===== config.mk =====
export PLATFORM = ihp-sg13g2
export DESIGN_NAME = inter_request_controller
export DESIGN_NICKNAME = d
export VERILOG_FILES = /design/src/rtl/inter_request_controller_pkg.sv /design/src/rtl/inter_request_controller_encoder.sv /design/src/rtl/inter_request_controller.sv
export SDC_FILE = /design/constraint.sdc
export NUM_CORES = 1
export LEC_CHECK = 0
export BUFFER_PORTS_ARGS = -buffer_cell sg13g2_buf_1
export CAP_MARGIN = 20
export CORE_AREA = 25 25 88 91
export DETAILED_ROUTE_END_ITERATION = 8
export DIE_AREA = 0 0 113 116
export GPL_ROUTABILITY_DRIVEN = 0
export GPL_TIMING_DRIVEN = 0
export HOLD_SLACK_MARGIN = 0.06
export PLACE_DENSITY = 0.7
export SLEW_MARGIN = 10
export SYNTH_ARGS = -nofsm -noshare
export SYNTH_HDL_FRONTEND = slang
export SYNTH_SLANG_ARGS = --single-unit

===== constraint.sdc =====
create_clock -name clk -period 1.6 [get_ports clk]
set_input_delay 0.48 -clock clk [delete_from_list [all_inputs] [get_ports clk]]
set_output_delay 0.48 -clock clk [all_outputs]
set_load 0.02 [all_outputs]

===== src/rtl/inter_request_controller_pkg.sv =====
// Shared types and constants for the interrupt request controller.
// The index-width helper keeps a 1-source build from collapsing to zero width.
package InterCtrl_Pkg;

  typedef enum logic [1:0] {
    IDLE   = 2'd0,
    ASK    = 2'd1,
    HANDLE = 2'd2
  } state_t;

  localparam int INTER_CODE_W       = 8;
  localparam int EXCEPTION_CODE_NUM = 16;

  function automatic int idx_width(input int n);
    return (n > 1) ? $clog2(n) : 1;
  endfunction

endpackage


===== src/rtl/inter_request_controller_encoder.sv =====
// Fixed-priority encoder: lowest set index wins; purely combinational.
// No handshake: vld is simply the OR of req.
module InterPriority_Encoder #(
  parameter int N     = 16,
  parameter int IDX_W = 4
) (
  input  logic [N-1:0]     req,
  output logic             vld,
  output logic [IDX_W-1:0] idx
);

  // Scanning downwards lets the lowest set bit overwrite any higher one.
  always_comb begin
    vld = 1'b0;
    idx = '0;
    for (int i = N - 1; i >= 0; i--) begin
      if (req[i]) begin
        vld = 1'b1;
        idx = IDX_W'(i);
      end
    end
  end

endmodule


===== src/rtl/inter_request_controller.sv =====
// Latches/arbitrates interrupt sources into the core's interAsk/interCode; 1-cycle (level) or 2-cycle (edge) latency.
// The core's askInterHandle/askRestartHandle pace it; INTER_EDGE_TRIG_EN selects edge-latched pending bits.
module inter_request_controller
  import InterCtrl_Pkg::*;
#(
  parameter int SRC_NUM   = 16,
  parameter int CODE_BASE = 16
) (
  input  logic                    clk,
  input  logic                    rst,
  input  logic [SRC_NUM-1:0]      srcReq,
  input  logic [SRC_NUM-1:0]      srcEnable,
  input  logic                    askInterHandle,
  input  logic                    askRestartHandle,
  output logic                    interAsk,
  output logic [INTER_CODE_W-1:0] interCode,
  output logic [SRC_NUM-1:0]      pendingVec,
  output logic                    readyInter,
  output logic                    readyRestart
);

  localparam int IDX_W = idx_width(SRC_NUM);

  if (SRC_NUM < 1 || SRC_NUM > 240 || CODE_BASE < EXCEPTION_CODE_NUM ||
      CODE_BASE + SRC_NUM > 256) begin : g_bad_cfg
    $error("inter_request_controller: SRC_NUM/CODE_BASE out of range");
  end

  state_t                  state, state_nxt;
  logic [IDX_W-1:0]        idx, idx_nxt;
  logic [SRC_NUM-1:0]      pending;
  logic                    win_vld;
  logic [IDX_W-1:0]        win_idx;
  logic                    ask_nxt, ready_inter_nxt, ready_restart_nxt;
  logic                    restart_prev;
  logic [INTER_CODE_W-1:0] code_nxt;

`ifdef INTER_EDGE_TRIG_EN
  logic [SRC_NUM-1:0] src_prev;
  logic [SRC_NUM-1:0] clr_vec;

  always_comb begin
    clr_vec = '0;
    if (state == ASK && askInterHandle && !askRestartHandle) clr_vec[idx] = 1'b1;
  end

  // A fresh edge in the accept cycle survives the clear and is re-requested.
  always_ff @(posedge clk) begin
    if (!rst) begin
      pending  <= '0;
      src_prev <= '0;
    end else begin
      src_prev <= srcReq;
      if (askRestartHandle) pending <= '0;
      else                  pending <= (pending & ~clr_vec) | (srcReq & ~src_prev);
    end
  end
`else
  assign pending = srcReq;
`endif

  assign pendingVec = pending;

  InterPriority_Encoder #(
    .N     (SRC_NUM),
    .IDX_W (IDX_W)
  ) u_enc (
    .req (pending & srcEnable),
    .vld (win_vld),
    .idx (win_idx)
  );

  always_comb begin
    state_nxt         = state;
    idx_nxt           = idx;
    ask_nxt           = interAsk;
    code_nxt          = interCode;
    ready_inter_nxt   = readyInter;
    ready_restart_nxt = askRestartHandle & restart_prev;
    if (askRestartHandle) begin
      state_nxt       = IDLE;
      ask_nxt         = 1'b0;
      ready_inter_nxt = 1'b0;
    end else begin
      case (state)
        IDLE: begin
          if (win_vld) begin
            idx_nxt   = win_idx;
            ask_nxt   = 1'b1;
            code_nxt  = INTER_CODE_W'(CODE_BASE) + INTER_CODE_W'(win_idx);
            state_nxt = ASK;
          end
        end
        ASK: begin
          if (askInterHandle) begin
            ask_nxt         = 1'b0;
            ready_inter_nxt = 1'b1;
            state_nxt       = HANDLE;
          end
        end
        HANDLE: begin
          ready_inter_nxt = 1'b1;
          if (!askInterHandle) begin
            ready_inter_nxt = 1'b0;
            state_nxt       = IDLE;
          end
        end
        default: state_nxt = IDLE;
      endcase
    end
  end

  always_ff @(posedge clk) begin
    if (!rst) begin
      state        <= IDLE;
      idx          <= '0;
      interAsk     <= 1'b0;
      interCode    <= '0;
      readyInter   <= 1'b0;
      readyRestart <= 1'b0;
      restart_prev <= 1'b0;
    end else begin
      state        <= state_nxt;
      idx          <= idx_nxt;
      interAsk     <= ask_nxt;
      interCode    <= code_nxt;
      readyInter   <= ready_inter_nxt;
      readyRestart <= ready_restart_nxt;
      restart_prev <= askRestartHandle;
    end
  end

endmodule


# Yosys cells after proc, flatten, opt, wreduce, memory -nomap -nowiden
# Index checks and enable logic that the tools add are counted.
# Widths: inputs -> output; s select.
# totals
latchBits	0
ramBits	0
register_bits	14
word_cells	66
mem_count	0
romBits	0
# op_classes
magnitude_cmp	0
muxes	42
reduce_logical	8
shift	0
bitwise_logic	4
n_div	0
multipliers	0
add_sub_neg	1
eq_ne	5
# op_table
operator	n
$mux 4	16
$mux 1	20
$and 16x16->16	1
$reduce_and 3->1	3
$add 5x4->6 const A	1
$mux 2	3
$pmux 2 s3	1
$ne 2x2->1 const B	2
$pmux 1 s2	2
$reduce_bool 2->1	2
$eq 2x1->1 const B	1
$eq 2x2->1 const B	1
$logic_not 2->1	1
$ne 2x1->1 const B	1
$not 1->1	2
$reduce_and 2->1	1
$reduce_or 2->1	1
$and 1x1->1	1

# Depth between registers and ports, before layout
# Gate-level depths: netlist (run 1).
# depth
ltp_word	19
ltp_mapped	5
ltp_nobuf	5

# Modules after synthesis
# From an unflattened synthesis (run 1), not the netlist that was laid out.
# unflattened
cells_unflattened	121
area_unflattened_um2	1524.1
# modules_own_cells
module	seq_area_each_um2	instances	area_each_um2	cells_each
inter_request_controller	538.9	1	1181.1	86
InterPriority_Encoder	0.0	1	342.9	35

# Least setup slack after synthesis (run 1)
# Ideal clock, no wire load.
# synth_path
kind	input port to flip-flop
from	in srcEnable[6]
to	reg interCode[0]
arrival_ps	1280
slack_ps	203
path_stages	5
setup_ps	117
n_path_buf	0
required_ps	1483
path_cell_list	a22oi_1 nand4_1 o21ai_1 and3_1 a21o_1
# synth_between
elab_chain_cells	9
# synth_rtl
item	line	text
start, declared	inter_request_controller.sv:12	input logic [SRC_NUM-1:0] srcEnable,
$and 16x16->16 *	inter_request_controller.sv:68	.req (pending & srcEnable),
$mux 4 / $mux 1 (equally long branches) (7 in series)	inter_request_controller_encoder.sv:17	if (req[i]) begin
$add 5x4->6 / $reduce_and 3->1 (equally long branches)	n/a	
end signal, assigned	inter_request_controller.sv:126	interCode <= code_nxt;
end, declared	inter_request_controller.sv:16	output logic [INTER_CODE_W-1:0] interCode,
# Every way passes the cells marked *; elsewhere a longest branch is shown, timed or not.
# A chain may end at the register's enable or synchronous reset.

# Worst setup path in the final report (run 1)
# layout_path
from	in srcReq[7]
to	reg interCode[0]
# layout_between
elab_chain_cells	10
# layout_rtl
item	line	text
start, declared	inter_request_controller.sv:11	input logic [SRC_NUM-1:0] srcReq,
$and 16x16->16 *	inter_request_controller.sv:68	
$mux 4 / $mux 1 (equally long branches) (8 in series)	inter_request_controller_encoder.sv:17	
$add 5x4->6 / $reduce_and 3->1 (equally long branches)	n/a	
# Marked as above.

==> metrics.md, run 1 <==
| Metric | Value |
|---|---|
| Outcome | completed |
| Number of H-tree levels | 1 |
| Number of buffers inserted by hold repair at cts | 0 |
| Die Height | 116 um |
| Routed wire length | 4.34 mm |
| Number of vias after detailed routing | 876 |
| Number of maximum-capacitance violations | 0 |
| Critical Setup Path Class | input port to flip-flop |
| Rel. slew slack | 92.1% |
| Hold violation count in the final report | 0 |
| Post-layout minimum cycle time | 1.38 ns |
| Complex-gate fraction of the synthesized area | between 20% and 30% |
| Minimum setup slack in the final design | 0.216 ns |
| Gate family responsible for the most delay along the worst path | compound AO/OA/AOI/OAI gates |
| Number of placed instances with taps included | ~180 |
| Tightest Hold Check Type | flip-flop to flip-flop |
| Final-layout setup total negative slack | 0 ns |
| Starting density of the core | between 30 and 40% |
| DRC | 0 |
| Main synth FF type | sg13g2_dfrbpq_1 |
| Number of sinks handled by clock tree synthesis | 11 |
| Number of max-fanout violations in the final report | 0 |
| Worst-margin pin slew | between 0.15 and 0.2 ns |
| Startpoint of the worst setup timing path | srcReq[7] |
| Per-cell via count in the routed design | around 4.7 |
| Largest net degree at the start of global routing | 9 |
| Cts bufs inserted | 3 |
| Metal4 routed WL | between 40 and 50 um |
| CTS clock-pin slew for the worst setup and hold paths | 0.07 ns |
| Iteration-0 DRC count of the detailed router | 80 |
| Wire length on Metal2 | around 2.3 mm |
| Final-layout fill cell count | 263 |
| Main combinational cell family by area after synthesis | compound AO/OA/AOI/OAI gates |
| Arr. time, crit path | ~1.4 ns |
| Global-route usage over all layers | roughly 4.5% |
| Number of antenna violations at the first check in global routing | 0 |
| Synth Instances | 111 |
| Highest achievable clock rate | a little over 0.7 GHz |
| Worst skew pair latency | 0.17 ns |
| Startpoint of the lowest-slack hold path | restart_prev |
| Post-synthesis mux area share | 0% |
| Final Net Count | 224 |
| Buffer depth of the longest clock path | 2 |
| Post-synthesis xor/xnor area fraction | 1.02% |
| Count of final setup violators | 0 |
| CTS tree | built |
| Crit path largest cell delay | 0.23 ns |
| Top fanout value on the critical path | 8 |
| Yosys cell types | 24 |
| Post-synthesis sequential element count | 11 |
| Area of the die | between 10000 and 15000 um2 |
| First-pass GRT wire length | 6.44 mm |
| Worst-case hold slack | 0.271 ns |
| Number of routed nets with antenna violations | 0 |
| Root Buffer | sg13g2_buf_2 |
| Req. time, crit path | 1.66 ns |
| Fraction of the yosys area taken by sequential cells | between 30% and 40% |
| X dimension of the die | 113 um |
| CP endpoint kind | flip-flop |
| Final non-filler cell total | 187 |
| Num tapcells | 0 |
| Pre-CTS setup slack | -0.120 ns |
| Fin Clk Skew | 0.00784 ns |
| Leakage | around 130 nW |
| Share of layout cells above drive strength 1 | approximately 3.2% |
| Site row count | 17 |
| Avg WL per Cell | ~23 um |
| Cell Pwr Density | 317 nW/um2 |
| Cells traversed along the worst timing path | buf_1 > a22oi_1 > nand4_1 > o21ai_1 > buf_2 > and3_1 > a21o_1 |
| Final cycle utilization of the critical path | 86.5% |
| Inserted Diodes | 0 |
| Overall overflow remaining after global route | 0 |
| Summed instance area of the synthesized netlist | 1420 um2 |
| Area Overhead vs Synth | 39.3% |
| Simple-gate share of the synthesized area | about a quarter |
| Average cell area after synthesis | 12.8 um2 |
| Reg-to-Reg Start | state[1] |
| Number of buffers inserted by port buffering | 59 |
| Metal3 Routed Length | between 2 and 2.5 mm |
| Total power | 0.626 mW |
| Core area | 4010 um2 |
| Synth warnings | 1 |
| Via count of the first global-routing pass | between 900 and 1000 |
| Number of search-and-repair iterations in the first detailed-routing pass | 4 |
| Maximum VDD drop | 0.00130 V |
| Slowest stage cell on the critical path | sg13g2_nand4_1 |
| Count of pins on the block boundary | 63 |
| RSZ-0062 raised after global routing | no |
| Number of buffers and inverters on the critical path | 2 |
| HPWL after detailed placement | 3.88 mm |
| Final count of pins violating max slew | 0 |
| Crit start category | input port |
| Uppermost layer routed | Metal4 |
-- power by group --
part | internal, mW | switching [mW]
Combinational | 0.0544 | 0.0826
Clock | 0.0394 | 0.0596
Sequential | 0.384 | 0.00500
Total | 0.478 | 0.147
-- placed cells by master, fill, tap and decap left out, types with 3 or more instances in the layout --
| master | Yosys | routed |
|---|---|---|
| sg13g2_a21oi_1 | 9 | 9 |
| sg13g2_a22oi_1 | 11 | 11 |
| sg13g2_and2_1 | 8 | 8 |
| sg13g2_buf_1 | 19 | 78 |
| sg13g2_buf_2 | 0 | 4 |
| sg13g2_dfrbpq_1 | 11 | 11 |
| sg13g2_inv_1 | 6 | 7 |
| sg13g2_nand2_1 | 13 | 13 |
| sg13g2_nand2b_1 | 3 | 3 |
| sg13g2_nor2_1 | 3 | 3 |
| sg13g2_o21ai_1 | 11 | 11 |
| sg13g2_tiehi | 1 | 11 |
| sg13g2_tielo | 1 | 3 |
-- metal layers --
layer   vias up  GRT usage (%)
Metal3       12           7.59
Metal1      518              -
Metal5        -              0
Metal2      346           10.9
Metal4        0              0
-- registers in the layout, indices dropped and copies added, names as in the netlist --
register / flops
interAsk: 1
readyRestart: 1
interCode: 5
restart_prev: 1
readyInter: 1
state: 2
-- layout make-up --
| type | instances | area [um2] | area share, % |
|---|---|---|---|
| Timing Repair Buffer | 60 | 437 | 22.2 |
| Buffer | 19 | 138 | 6.99 |
| Multi-Input combinational cell | 73 | 693 | 35.1 |
| Clock buffer | 3 | 27.2 | 1.38 |
| Inverter | 6 | 32.7 | 1.65 |
| Clock inverter | 1 | 5.44 | 0.276 |
| Tie cell | 14 | 102 | 5.15 |
| Sequential cell | 11 | 539 | 27.3 |
-- cells in the mapped netlist, drive strengths merged (2+ instances only) --
| master | n | area [um2] |
|---|---|---|
| nor2 | 3 | 21.8 |
| nand2 | 13 | 94.3 |
| and2 | 8 | 72.6 |
| nand4 | 2 | 21.8 |
| a221oi | 2 | 29.0 |
| buf | 19 | 138 |
| a22oi | 11 | 119 |
| inv | 6 | 32.7 |
| nor3 | 2 | 18.1 |
| nand2b | 3 | 27.2 |
| dfrbpq | 11 | 539 |
| o21ai | 11 | 99.8 |
| a21oi | 9 | 81.6 |
-- final timing paths --
kind | slack [ns] | to | cells past startpoint
hold / removal | 0.27 | readyRestart | 1
setup reg to reg | 0.59 | interCode[2] | 5
setup / recovery | 0.22 | interCode[0] | 7
hold reg to reg | 0.27 | readyRestart | 1
-- worst register-to-register path: cells and delay by family (launching register included) --
kind / cells / stage delay, ns
compound gates: 2 / 0.14
flops: 1 / 0.25
buf+inv: 1 / 0.12
simple gates: 2 / 0.37
-- kinds of logic (layout without fill, tap and decap cells) --
logic type             after synthesis  count (layout)
AND/OR/NAND/NOR                     38              38
AO/OA/AOI/OAI                       34              34
buffers and inverters               25              89
flip-flops                          11              11
other                                2              14
XOR/XNOR                             1               1
-- stage by stage --
| stage | instance area (um2) | util, % |
|---|---|---|
| 6_report | 1970 | 49.2 |
| 5_1_grt | 1970 | 49.2 |
| 4_1_cts | 1970 | 49.0 |
| 3_5_place_dp | 1930 | 48.2 |
| 3_3_place_gp | 1930 | 48.2 |
| 2_1_floorplan | 1500 | - |
-- repair_timing --
| action | 4_1_cts | 5_1_grt |
|---|---|---|
| setup endpoints to repair | 0 | 4 |
| setup buffers | 0 | 1 |
| gates resized for setup | 0 | 0 |
No activity file was read; power rests on OpenSTA's default activity.
==> run 2, diff against run 1 <==
--- a/config.mk
+++ b/config.mk
@@ -5,6 +5,7 @@
 export SDC_FILE = /design/constraint.sdc
 export NUM_CORES = 1
 export LEC_CHECK = 0
+export ABC_AREA = 1
 export BUFFER_PORTS_ARGS = -buffer_cell sg13g2_buf_1
 export CAP_MARGIN = 20
 export CORE_AREA = 25 25 88 91
@@ -13,7 +14,7 @@
 export GPL_ROUTABILITY_DRIVEN = 0
 export GPL_TIMING_DRIVEN = 0
 export HOLD_SLACK_MARGIN = 0.06
-export PLACE_DENSITY = 0.7
+export PLACE_DENSITY = 0.71
 export SLEW_MARGIN = 10
 export SYNTH_ARGS = -nofsm -noshare
 export SYNTH_HDL_FRONTEND = slang
==> run 2 against run 1 <==
  * Worst hold slack better by 0.0010 ns
  * Register-to-register slack better by 0.15 ns
  * Clock power is 4.0% lower
  * Power is 1.5% lower
  * Final cell count is 5.3% higher
  * Clock-buffer cell count stayed put
  * Sequential share of layout area is 0.17 points lower
  * Utilization is 0.32 points higher
  * Via count is 9.9% lower
  * Die area stayed put
==> metrics.md, run 2 <==
| Metric | Value |
|---|---|
| Outcome | completed |
| Tightest Hold Check Type | flip-flop to flip-flop |
| CP endpoint kind | flip-flop |
| Largest net degree at the start of global routing | 7 (-2) |
| Library cell with the highest instance count after synthesis | sg13g2_nand2_1 |
| Final-layout setup total negative slack | 0 ns (unchanged) |
| Maximum VDD drop | 0.00142 V (+9.4%) |
| Slowest stage cell on the critical path | sg13g2_a21oi_1 |
| Rel. slew slack | 95.1% (+3.0 points) |
| Arr. time, crit path | 1.32 ns (-0.12 ns) |
| Wire length on Metal2 | 2.31 mm (+1.8%) |
| Post-synthesis sequential element count | 11 (unchanged) |
| HPWL after detailed placement | 3.47 mm (-10%) |
| Avg WL per Cell | 18.9 um (-19%) |
| Worst skew pair latency | 0.16 ns (about the same) |
| Inserted Diodes | 0 (unchanged) |
| Per-cell via count in the routed design | 4.01 (-15%) |
| Post-synth top area share | 37.5% (-0.59 points) |
| Final count of pins violating max slew | 0 (unchanged) |
| Area Overhead vs Synth | 38.1% |
| Routed wire length | 3.72 mm (-14%) |
| Final Net Count | 234 (+4.5%) |
| Summed instance area of the synthesized netlist | 1440 um2 (+1.5%) |
| Metal4 routed WL | 32 um (-35%) |
| Starting density of the core | 35.9% (+0.54 points) |
| Synth Instances | 122 (+9.9%) |
| Die Height | 116 um (unchanged) |
| Average cell area after synthesis | 11.8 um2 (-7.6%) |
| Via count of the first global-routing pass | 906 (-2.9%) |
| Fin Clk Skew | 0.00292 ns (-0.00492 ns) |
| X dimension of the die | 113 um (unchanged) |
| Fraction of the yosys area taken by sequential cells | 37.5% (-0.59 points) |
| First-pass GRT wire length | 5.85 mm (-9.2%) |
| Commonest cells in the netlist | 38 x sg13g2_nand2_1, 19 x sg13g2_buf_1, 11 x sg13g2_dfrbpq_1 |
| Final cycle utilization of the critical path | 79.9% (-6.6 points) |
| Metal3 Routed Length | 1.37 mm (-32%) |
| Worst-case hold slack | 0.272 ns (+0.000998 ns) |
| CTS resizes | 0 (unchanged) |
| Buffer depth of the longest clock path | 2 (unchanged) |
| Post-layout minimum cycle time | 1.28 ns (-0.105 ns) |
| Leading cell type in the layout, fill and taps excluded | sg13g2_buf_1 |
| CTS tree | built |
| Number of vias after detailed routing | 789 (-9.9%) |
| Number of maximum-capacitance violations | 0 (unchanged) |
| Crit path largest cell delay | 0.08 ns (-0.15 ns) |
| Top fanout value on the critical path | 2 (-6) |
| Number of buffers inserted by port buffering | 59 (unchanged) |
| Number of search-and-repair iterations in the first detailed-routing pass | 4 (unchanged) |
| Num tapcells | 0 (unchanged) |
| Site row count | 17 (unchanged) |
| DRC | 0 (unchanged) |
| Cells traversed along the worst timing path | buf_1 > nand2_2 > inv_2 > nand2_2 > nand2_2 > nand2_2 > nand2_1 > nand2_1 > nand2_1 > nand2_1 > nand2_1 > nand2_1 > nand2_1 > nand2_1 > nand2_1 > nand2_1 > nand2_1 > nand2_1 > a21oi_1 |
| Leading registers by flop count | interCode (5), state (2) |
| Max reg flops | 5 (unchanged) |
| Cell Pwr Density | 310 nW/um2 (-2.1%) |
| Synth warnings | 1 (unchanged) |
| Number of antenna violations at the first check in global routing | 0 (unchanged) |
| Overall overflow remaining after global route | 0 (unchanged) |
| Leakage | 126 nW (-3.0%) |
| Cts bufs inserted | 3 (unchanged) |
| Hold violation count in the final report | 0 (unchanged) |
| Crit start category | input port |
| Critical Setup Path Class | input port to flip-flop |
| Gate family responsible for the most delay along the worst path | simple AND/OR/NAND/NOR gates |
| Core area | 4010 um2 (unchanged) |
| Req. time, crit path | 1.64 ns (-0.02 ns) |
| Main synth FF type | sg13g2_dfrbpq_1 |
| RSZ-0062 raised after global routing | no |
| CTS clock-pin slew for the worst setup and hold paths | 0.06 ns (about the same) |
| Number of sinks handled by clock tree synthesis | 11 (unchanged) |
| Root Buffer | sg13g2_buf_2 |
| Commonest cells after routing, fill and taps aside | 78 x sg13g2_buf_1, 38 x sg13g2_nand2_1, 11 x sg13g2_dfrbpq_1, 11 x sg13g2_tiehi |
| Number of max-fanout violations in the final report | 0 (unchanged) |
| Yosys cell types | 19 (-21%) |
| Global-route usage over all layers | 4.09% (-0.46 points) |
| Total setup buffers inserted after CTS | 0 (unchanged) |
| Cell type with the highest aggregate area in the netlist | sg13g2_dfrbpq_1 |
| Most flop-heavy register | interCode |
| Area of the die | 13100 um2 (unchanged) |
| Number of buffers inserted by hold repair at cts | 0 (unchanged) |
| Number of H-tree levels | 1 (unchanged) |
| Number of buffers and inverters on the critical path | 2 (unchanged) |
| Iteration-0 DRC count of the detailed router | 37 (-54%) |
| Highest achievable clock rate | 0.782 GHz (+8.2%) |
| Leading cell types by total area after synthesis | sg13g2_dfrbpq_1 37%, sg13g2_nand2_1 19%, sg13g2_buf_1 9.6% |
| Share of layout cells above drive strength 1 | 11.2% (+8.0 points) |
| Top cell by count, worst path | sg13g2_nand2_1 |
| Worst-margin pin slew | 0.122 ns (-0.0749 ns) |
| Count of final setup violators | 0 (unchanged) |
| Number of routed nets with antenna violations | 0 (unchanged) |
| Count of pins on the block boundary | 63 (unchanged) |
run 2: changes by cell type in the layout (fill, tap and decap cells not counted), sizes merged, moves of 4 or more:
cell and change:
a22oi -11, nor2 +4, inv +5, nand2 +34, and2 -8, o21ai -7
run 2: layout make-up:
cell class	count	area (um2)
Inverter	11	70.8
Multi-Input combinational cell	79	677
Fill cell	281	2020
Tie cell	14	102
Clock buffer	3	27.2
Buffer	19	138
Timing Repair Buffer	59	428
Sequential cell	11	539
Clock inverter	1	5.44
run 2: logic make-up (layout without fill, tap and decap cells):
group | after synthesis | after routing | share of synthesized area, %
buffers and inverters | 30 | 93 | 14.5
flip-flops | 11 | 11 | 37.5
other | 2 | 14 | 1.01
AND/OR/NAND/NOR | 66 | 66 | 38.8
AO/OA/AOI/OAI | 13 | 13 | 8.20
run 2: power by group:
part	switching, mW	internal (mW)
clock	0.0558	0.0393
combinational	0.0794	0.0537
sequential	0.00390	0.384
total	0.139	0.477
run 2: per-stage QoR:
| stage | instance area, um2 | utilization [%] | std cells | power (mW) | setup WS, ns |
|---|---|---|---|---|---|
| after floorplan | 1530 | - | 134 | 0.480 | 0.318 |
| after global placement | 1950 | 48.7 | 193 | 0.527 | 0.159 |
| after detailed placement | 1950 | 48.7 | 193 | 0.529 | 0.139 |
| after CTS | 1990 | 49.5 | 197 | 0.623 | 0.318 |
| after global routing | 1990 | 49.5 | 197 | 0.652 | 0.130 |
| final | 1990 | 49.5 | 197 | 0.616 | 0.321 |
run 2: layer usage:
layer	global-route usage (%)	share of wire [%]	vias to the layer above
Metal1	-	-	501
Metal5	0	0	-
Metal2	11.4	62	282
Metal4	0	0.86	0
Metal3	5.54	37	6
run 2: worst paths after layout:
kind | from | endpoint | slack [ns] | cells after the start
hold reg to reg | restart_prev | readyRestart | 0.27 | 1
setup reg to reg | state[0] | interCode[1] | 0.74 | 7
setup / recovery | srcReq[15] | interCode[0] | 0.32 | 19
hold / removal | restart_prev | readyRestart | 0.27 | 1
==> run 3, diff against run 2 <==
==> constraint.sdc (replaced) <==
create_clock -name clk -period 1.35 [get_ports clk]
set_input_delay 0.405 -clock clk [delete_from_list [all_inputs] [get_ports clk]]
set_output_delay 0.405 -clock clk [all_outputs]
set_load 0.02 [all_outputs]
==> run 3 against run 2 <==
  * Clock skew decreased by 0.00080 ns
  * Setup slack got worse by 0.19 ns
  * Critical path depth decreased by 5
  * Critical path type unchanged
==> metrics.md, run 3 (synthesis results as in run 2) <==
| Metric | Value |
|---|---|
| Number of routed nets with antenna violations | 0 (unchanged) |
| Startpoint of the lowest-slack hold path | restart_prev |
| Largest net degree at the start of global routing | 7 (unchanged) |
| Number of buffers and inverters on the critical path | 4 (+2) |
| First-pass GRT wire length | 5.85 mm (unchanged) |
| Number of antenna violations at the first check in global routing | 0 (unchanged) |
| CP endpoint kind | flip-flop |
| Top cell by count, worst path | sg13g2_nand2_2 |
| Slowest stage cell on the critical path | sg13g2_nor2_2 |
| Number of placed instances with taps included | 193 (unchanged) |
| Number of buffers inserted by port buffering | 59 (unchanged) |
| Reg-to-Reg Start | state[0] |
| Per-cell via count in the routed design | 4.01 (about the same) |
| Root Buffer | sg13g2_buf_2 |
| Worst-margin pin slew | 0.122 ns (-0.00000167 ns) |
| Leakage | 125 nW (-1.0%) |
| X dimension of the die | 113 um (unchanged) |
| Count of cells along the worst hold path | 1 (unchanged) |
| Commonest cells after routing, fill and taps aside | 80 x sg13g2_buf_1, 34 x sg13g2_nand2_1, 13 x sg13g2_nand2_2 |
| Routed wire length | 3.79 mm (+2.0%) |
| Cells traversed along the worst timing path | buf_1 > nand2_2 > nand2_2 > inv_2 > and3_2 > nand2_2 > nor2_2 > nor3_2 > inv_2 > nor2_2 > inv_4 > nor2b_2 > nand3_1 > a21oi_1 |
| Crit start category | input port |
| CTS tree | built |
| Final count of pins violating max slew | 0 (unchanged) |
| Number of search-and-repair iterations in the first detailed-routing pass | 4 (unchanged) |
| Flop2flop setup slack | 0.47 ns (-0.27 ns) |
| HPWL after detailed placement | 3.47 mm (unchanged) |
| Area of the die | 13100 um2 (unchanged) |
| Highest achievable clock rate | 0.821 GHz |
| Most flop-heavy register | interCode |
| Outcome | completed |
| Post-layout minimum cycle time | 1.22 ns |
| Avg WL per Cell | 19.0 um (+0.94%) |
| Critical Setup Path Class | input port to flip-flop |
| Fin Clk Skew | 0.00212 ns (-0.000803 ns) |
| Overall overflow remaining after global route | 0 (unchanged) |
| Worst-case hold slack | 0.272 ns (+0.000160 ns) |
| Worst Reg-to-Reg Cells | 7 (unchanged) |
| Cts bufs inserted | 3 (unchanged) |
| Crit path largest cell delay | 0.10 ns (+0.02 ns) |
| Number of vias after detailed routing | 797 (+1.0%) |
| Global-route usage over all layers | 4.09% (unchanged) |
| CTS clock-pin slew for the worst setup and hold paths | 0.06 ns (about the same) |
| Inserted Diodes | 0 (unchanged) |
| Top fanout value on the critical path | 6 (+4) |
| Core area | 4010 um2 (unchanged) |
| Post-layout utilization of the core | 50.4% (+0.86 points) |
| Via count of the first global-routing pass | 906 (unchanged) |
| Hold violation count in the final report | 0 (unchanged) |
| Arr. time, crit path | 1.26 ns (-0.06 ns) |
| Site row count | 17 (unchanged) |
| Number of maximum-capacitance violations | 0 (unchanged) |
| Share of layout cells above drive strength 1 | 13.6% (+2.4 points) |
| Final cycle utilization of the critical path | 90.3% |
| Tightest Hold Check Type | flip-flop to flip-flop |
| Leading registers by flop count | interCode (5), state (2) |
| Finished Cell Area | 2020 um2 (+1.7%) |
| Final Net Count | 236 (+0.85%) |
| End point of the most critical hold path | readyRestart |
| Number of sinks handled by clock tree synthesis | 11 (unchanged) |
| Count of final setup violators | 0 (unchanged) |
| Iteration-0 DRC count of the detailed router | 34 (-8.1%) |
| Starting density of the core | 35.9% (unchanged) |
| FF-to-FF End | interCode[1] |
| DRC | 0 (unchanged) |
| Final non-filler cell total | 199 (+1.0%) |
| Number of max-fanout violations in the final report | 0 (unchanged) |
| Leading cell type in the layout, fill and taps excluded | sg13g2_buf_1 |
| Num tapcells | 0 (unchanged) |
| Worst skew pair latency | 0.16 ns (about the same) |
| Dpl cell area | 1950 um2 (unchanged) |
| Number of H-tree levels | 1 (unchanged) |
| Count of pins on the block boundary | 63 (unchanged) |
| Number of buffers inserted by hold repair at cts | 0 (unchanged) |
| Area Overhead vs Synth | 40.5% |
| Req. time, crit path | 1.40 ns (-0.24 ns) |
| Buffer depth of the longest clock path | 2 (unchanged) |
| Maximum VDD drop | 0.00158 V (+11%) |
| Die Height | 116 um (unchanged) |
| Gate family responsible for the most delay along the worst path | simple AND/OR/NAND/NOR gates |
| Rel. slew slack | 95.1% (about the same) |
| Cell Pwr Density | 365 nW/um2 (+18%) |
| Max reg flops | 5 (unchanged) |
==> run 3: cell types whose count changed in the layout (fill, tap and decap cells not counted), sizes merged <==
| cell | previous run | this run |
|---|---|---|
| buf | 81 | 83 |
==> run 3: worst max path at each step <==
| stage | startpoint | depth (start not counted) | endpoint | slack [ns] |
|---|---|---|---|---|
| finish | srcReq[2] | 14 | interCode[1] | 0.13 |
| global route | srcReq[15] | 19 | interCode[0] | -0.0008 |
| CTS | srcReq[2] | 14 | interCode[1] | 0.14 |
| detailed placement | srcReq[2] | 14 | interCode[1] | -0.04 |
| global placement | srcReq[2] | 14 | interCode[1] | -0.02 |
| floorplan | srcEnable[2] | 13 | interCode[1] | 0.14 |
==> run 3: timing repair <==
action | CTS | global route
gates resized for setup | 0 | 5
setup buffers | 0 | 2
endpoints found under the setup margin | 0 | 2
==> run 3: per-layer routing <==
layer   vias up  routed length [um]  GRT usage [%]
Metal3        2                1380           5.54
Metal4        0                   7              0
Metal1      506                   -              -
Metal2      289                2400           11.4
Metal5        -                   0              0
==> run 3: final cells by class <==
cell class	count	area [um2]
Clock inverter	1	5.44
Multi-Input combinational cell	79	697
Buffer	19	138
Clock buffer	3	27.2
Fill cell	277	1990
Tie cell	14	102
Sequential cell	11	539
Timing Repair Buffer	61	443
Inverter	11	70.8
==> run 3: power breakdown <==
| part | switching, mW | internal [mW] |
|---|---|---|
| clock | 0.0668 | 0.0466 |
| combinational | 0.0975 | 0.0661 |
| sequential | 0.00470 | 0.455 |
| total | 0.169 | 0.568 |
==> run 3: stage by stage <==
stage	power (mW)	setup slack, ns	TNS, ns
after detailed placement	0.627	-0.0356	-0.0657
after floorplan	0.569	0.143	0
final	0.737	0.131	0
after global placement	0.625	-0.0160	-0.0274
after CTS	0.739	0.143	0
after global routing	0.779	-0.000796	-0.000796
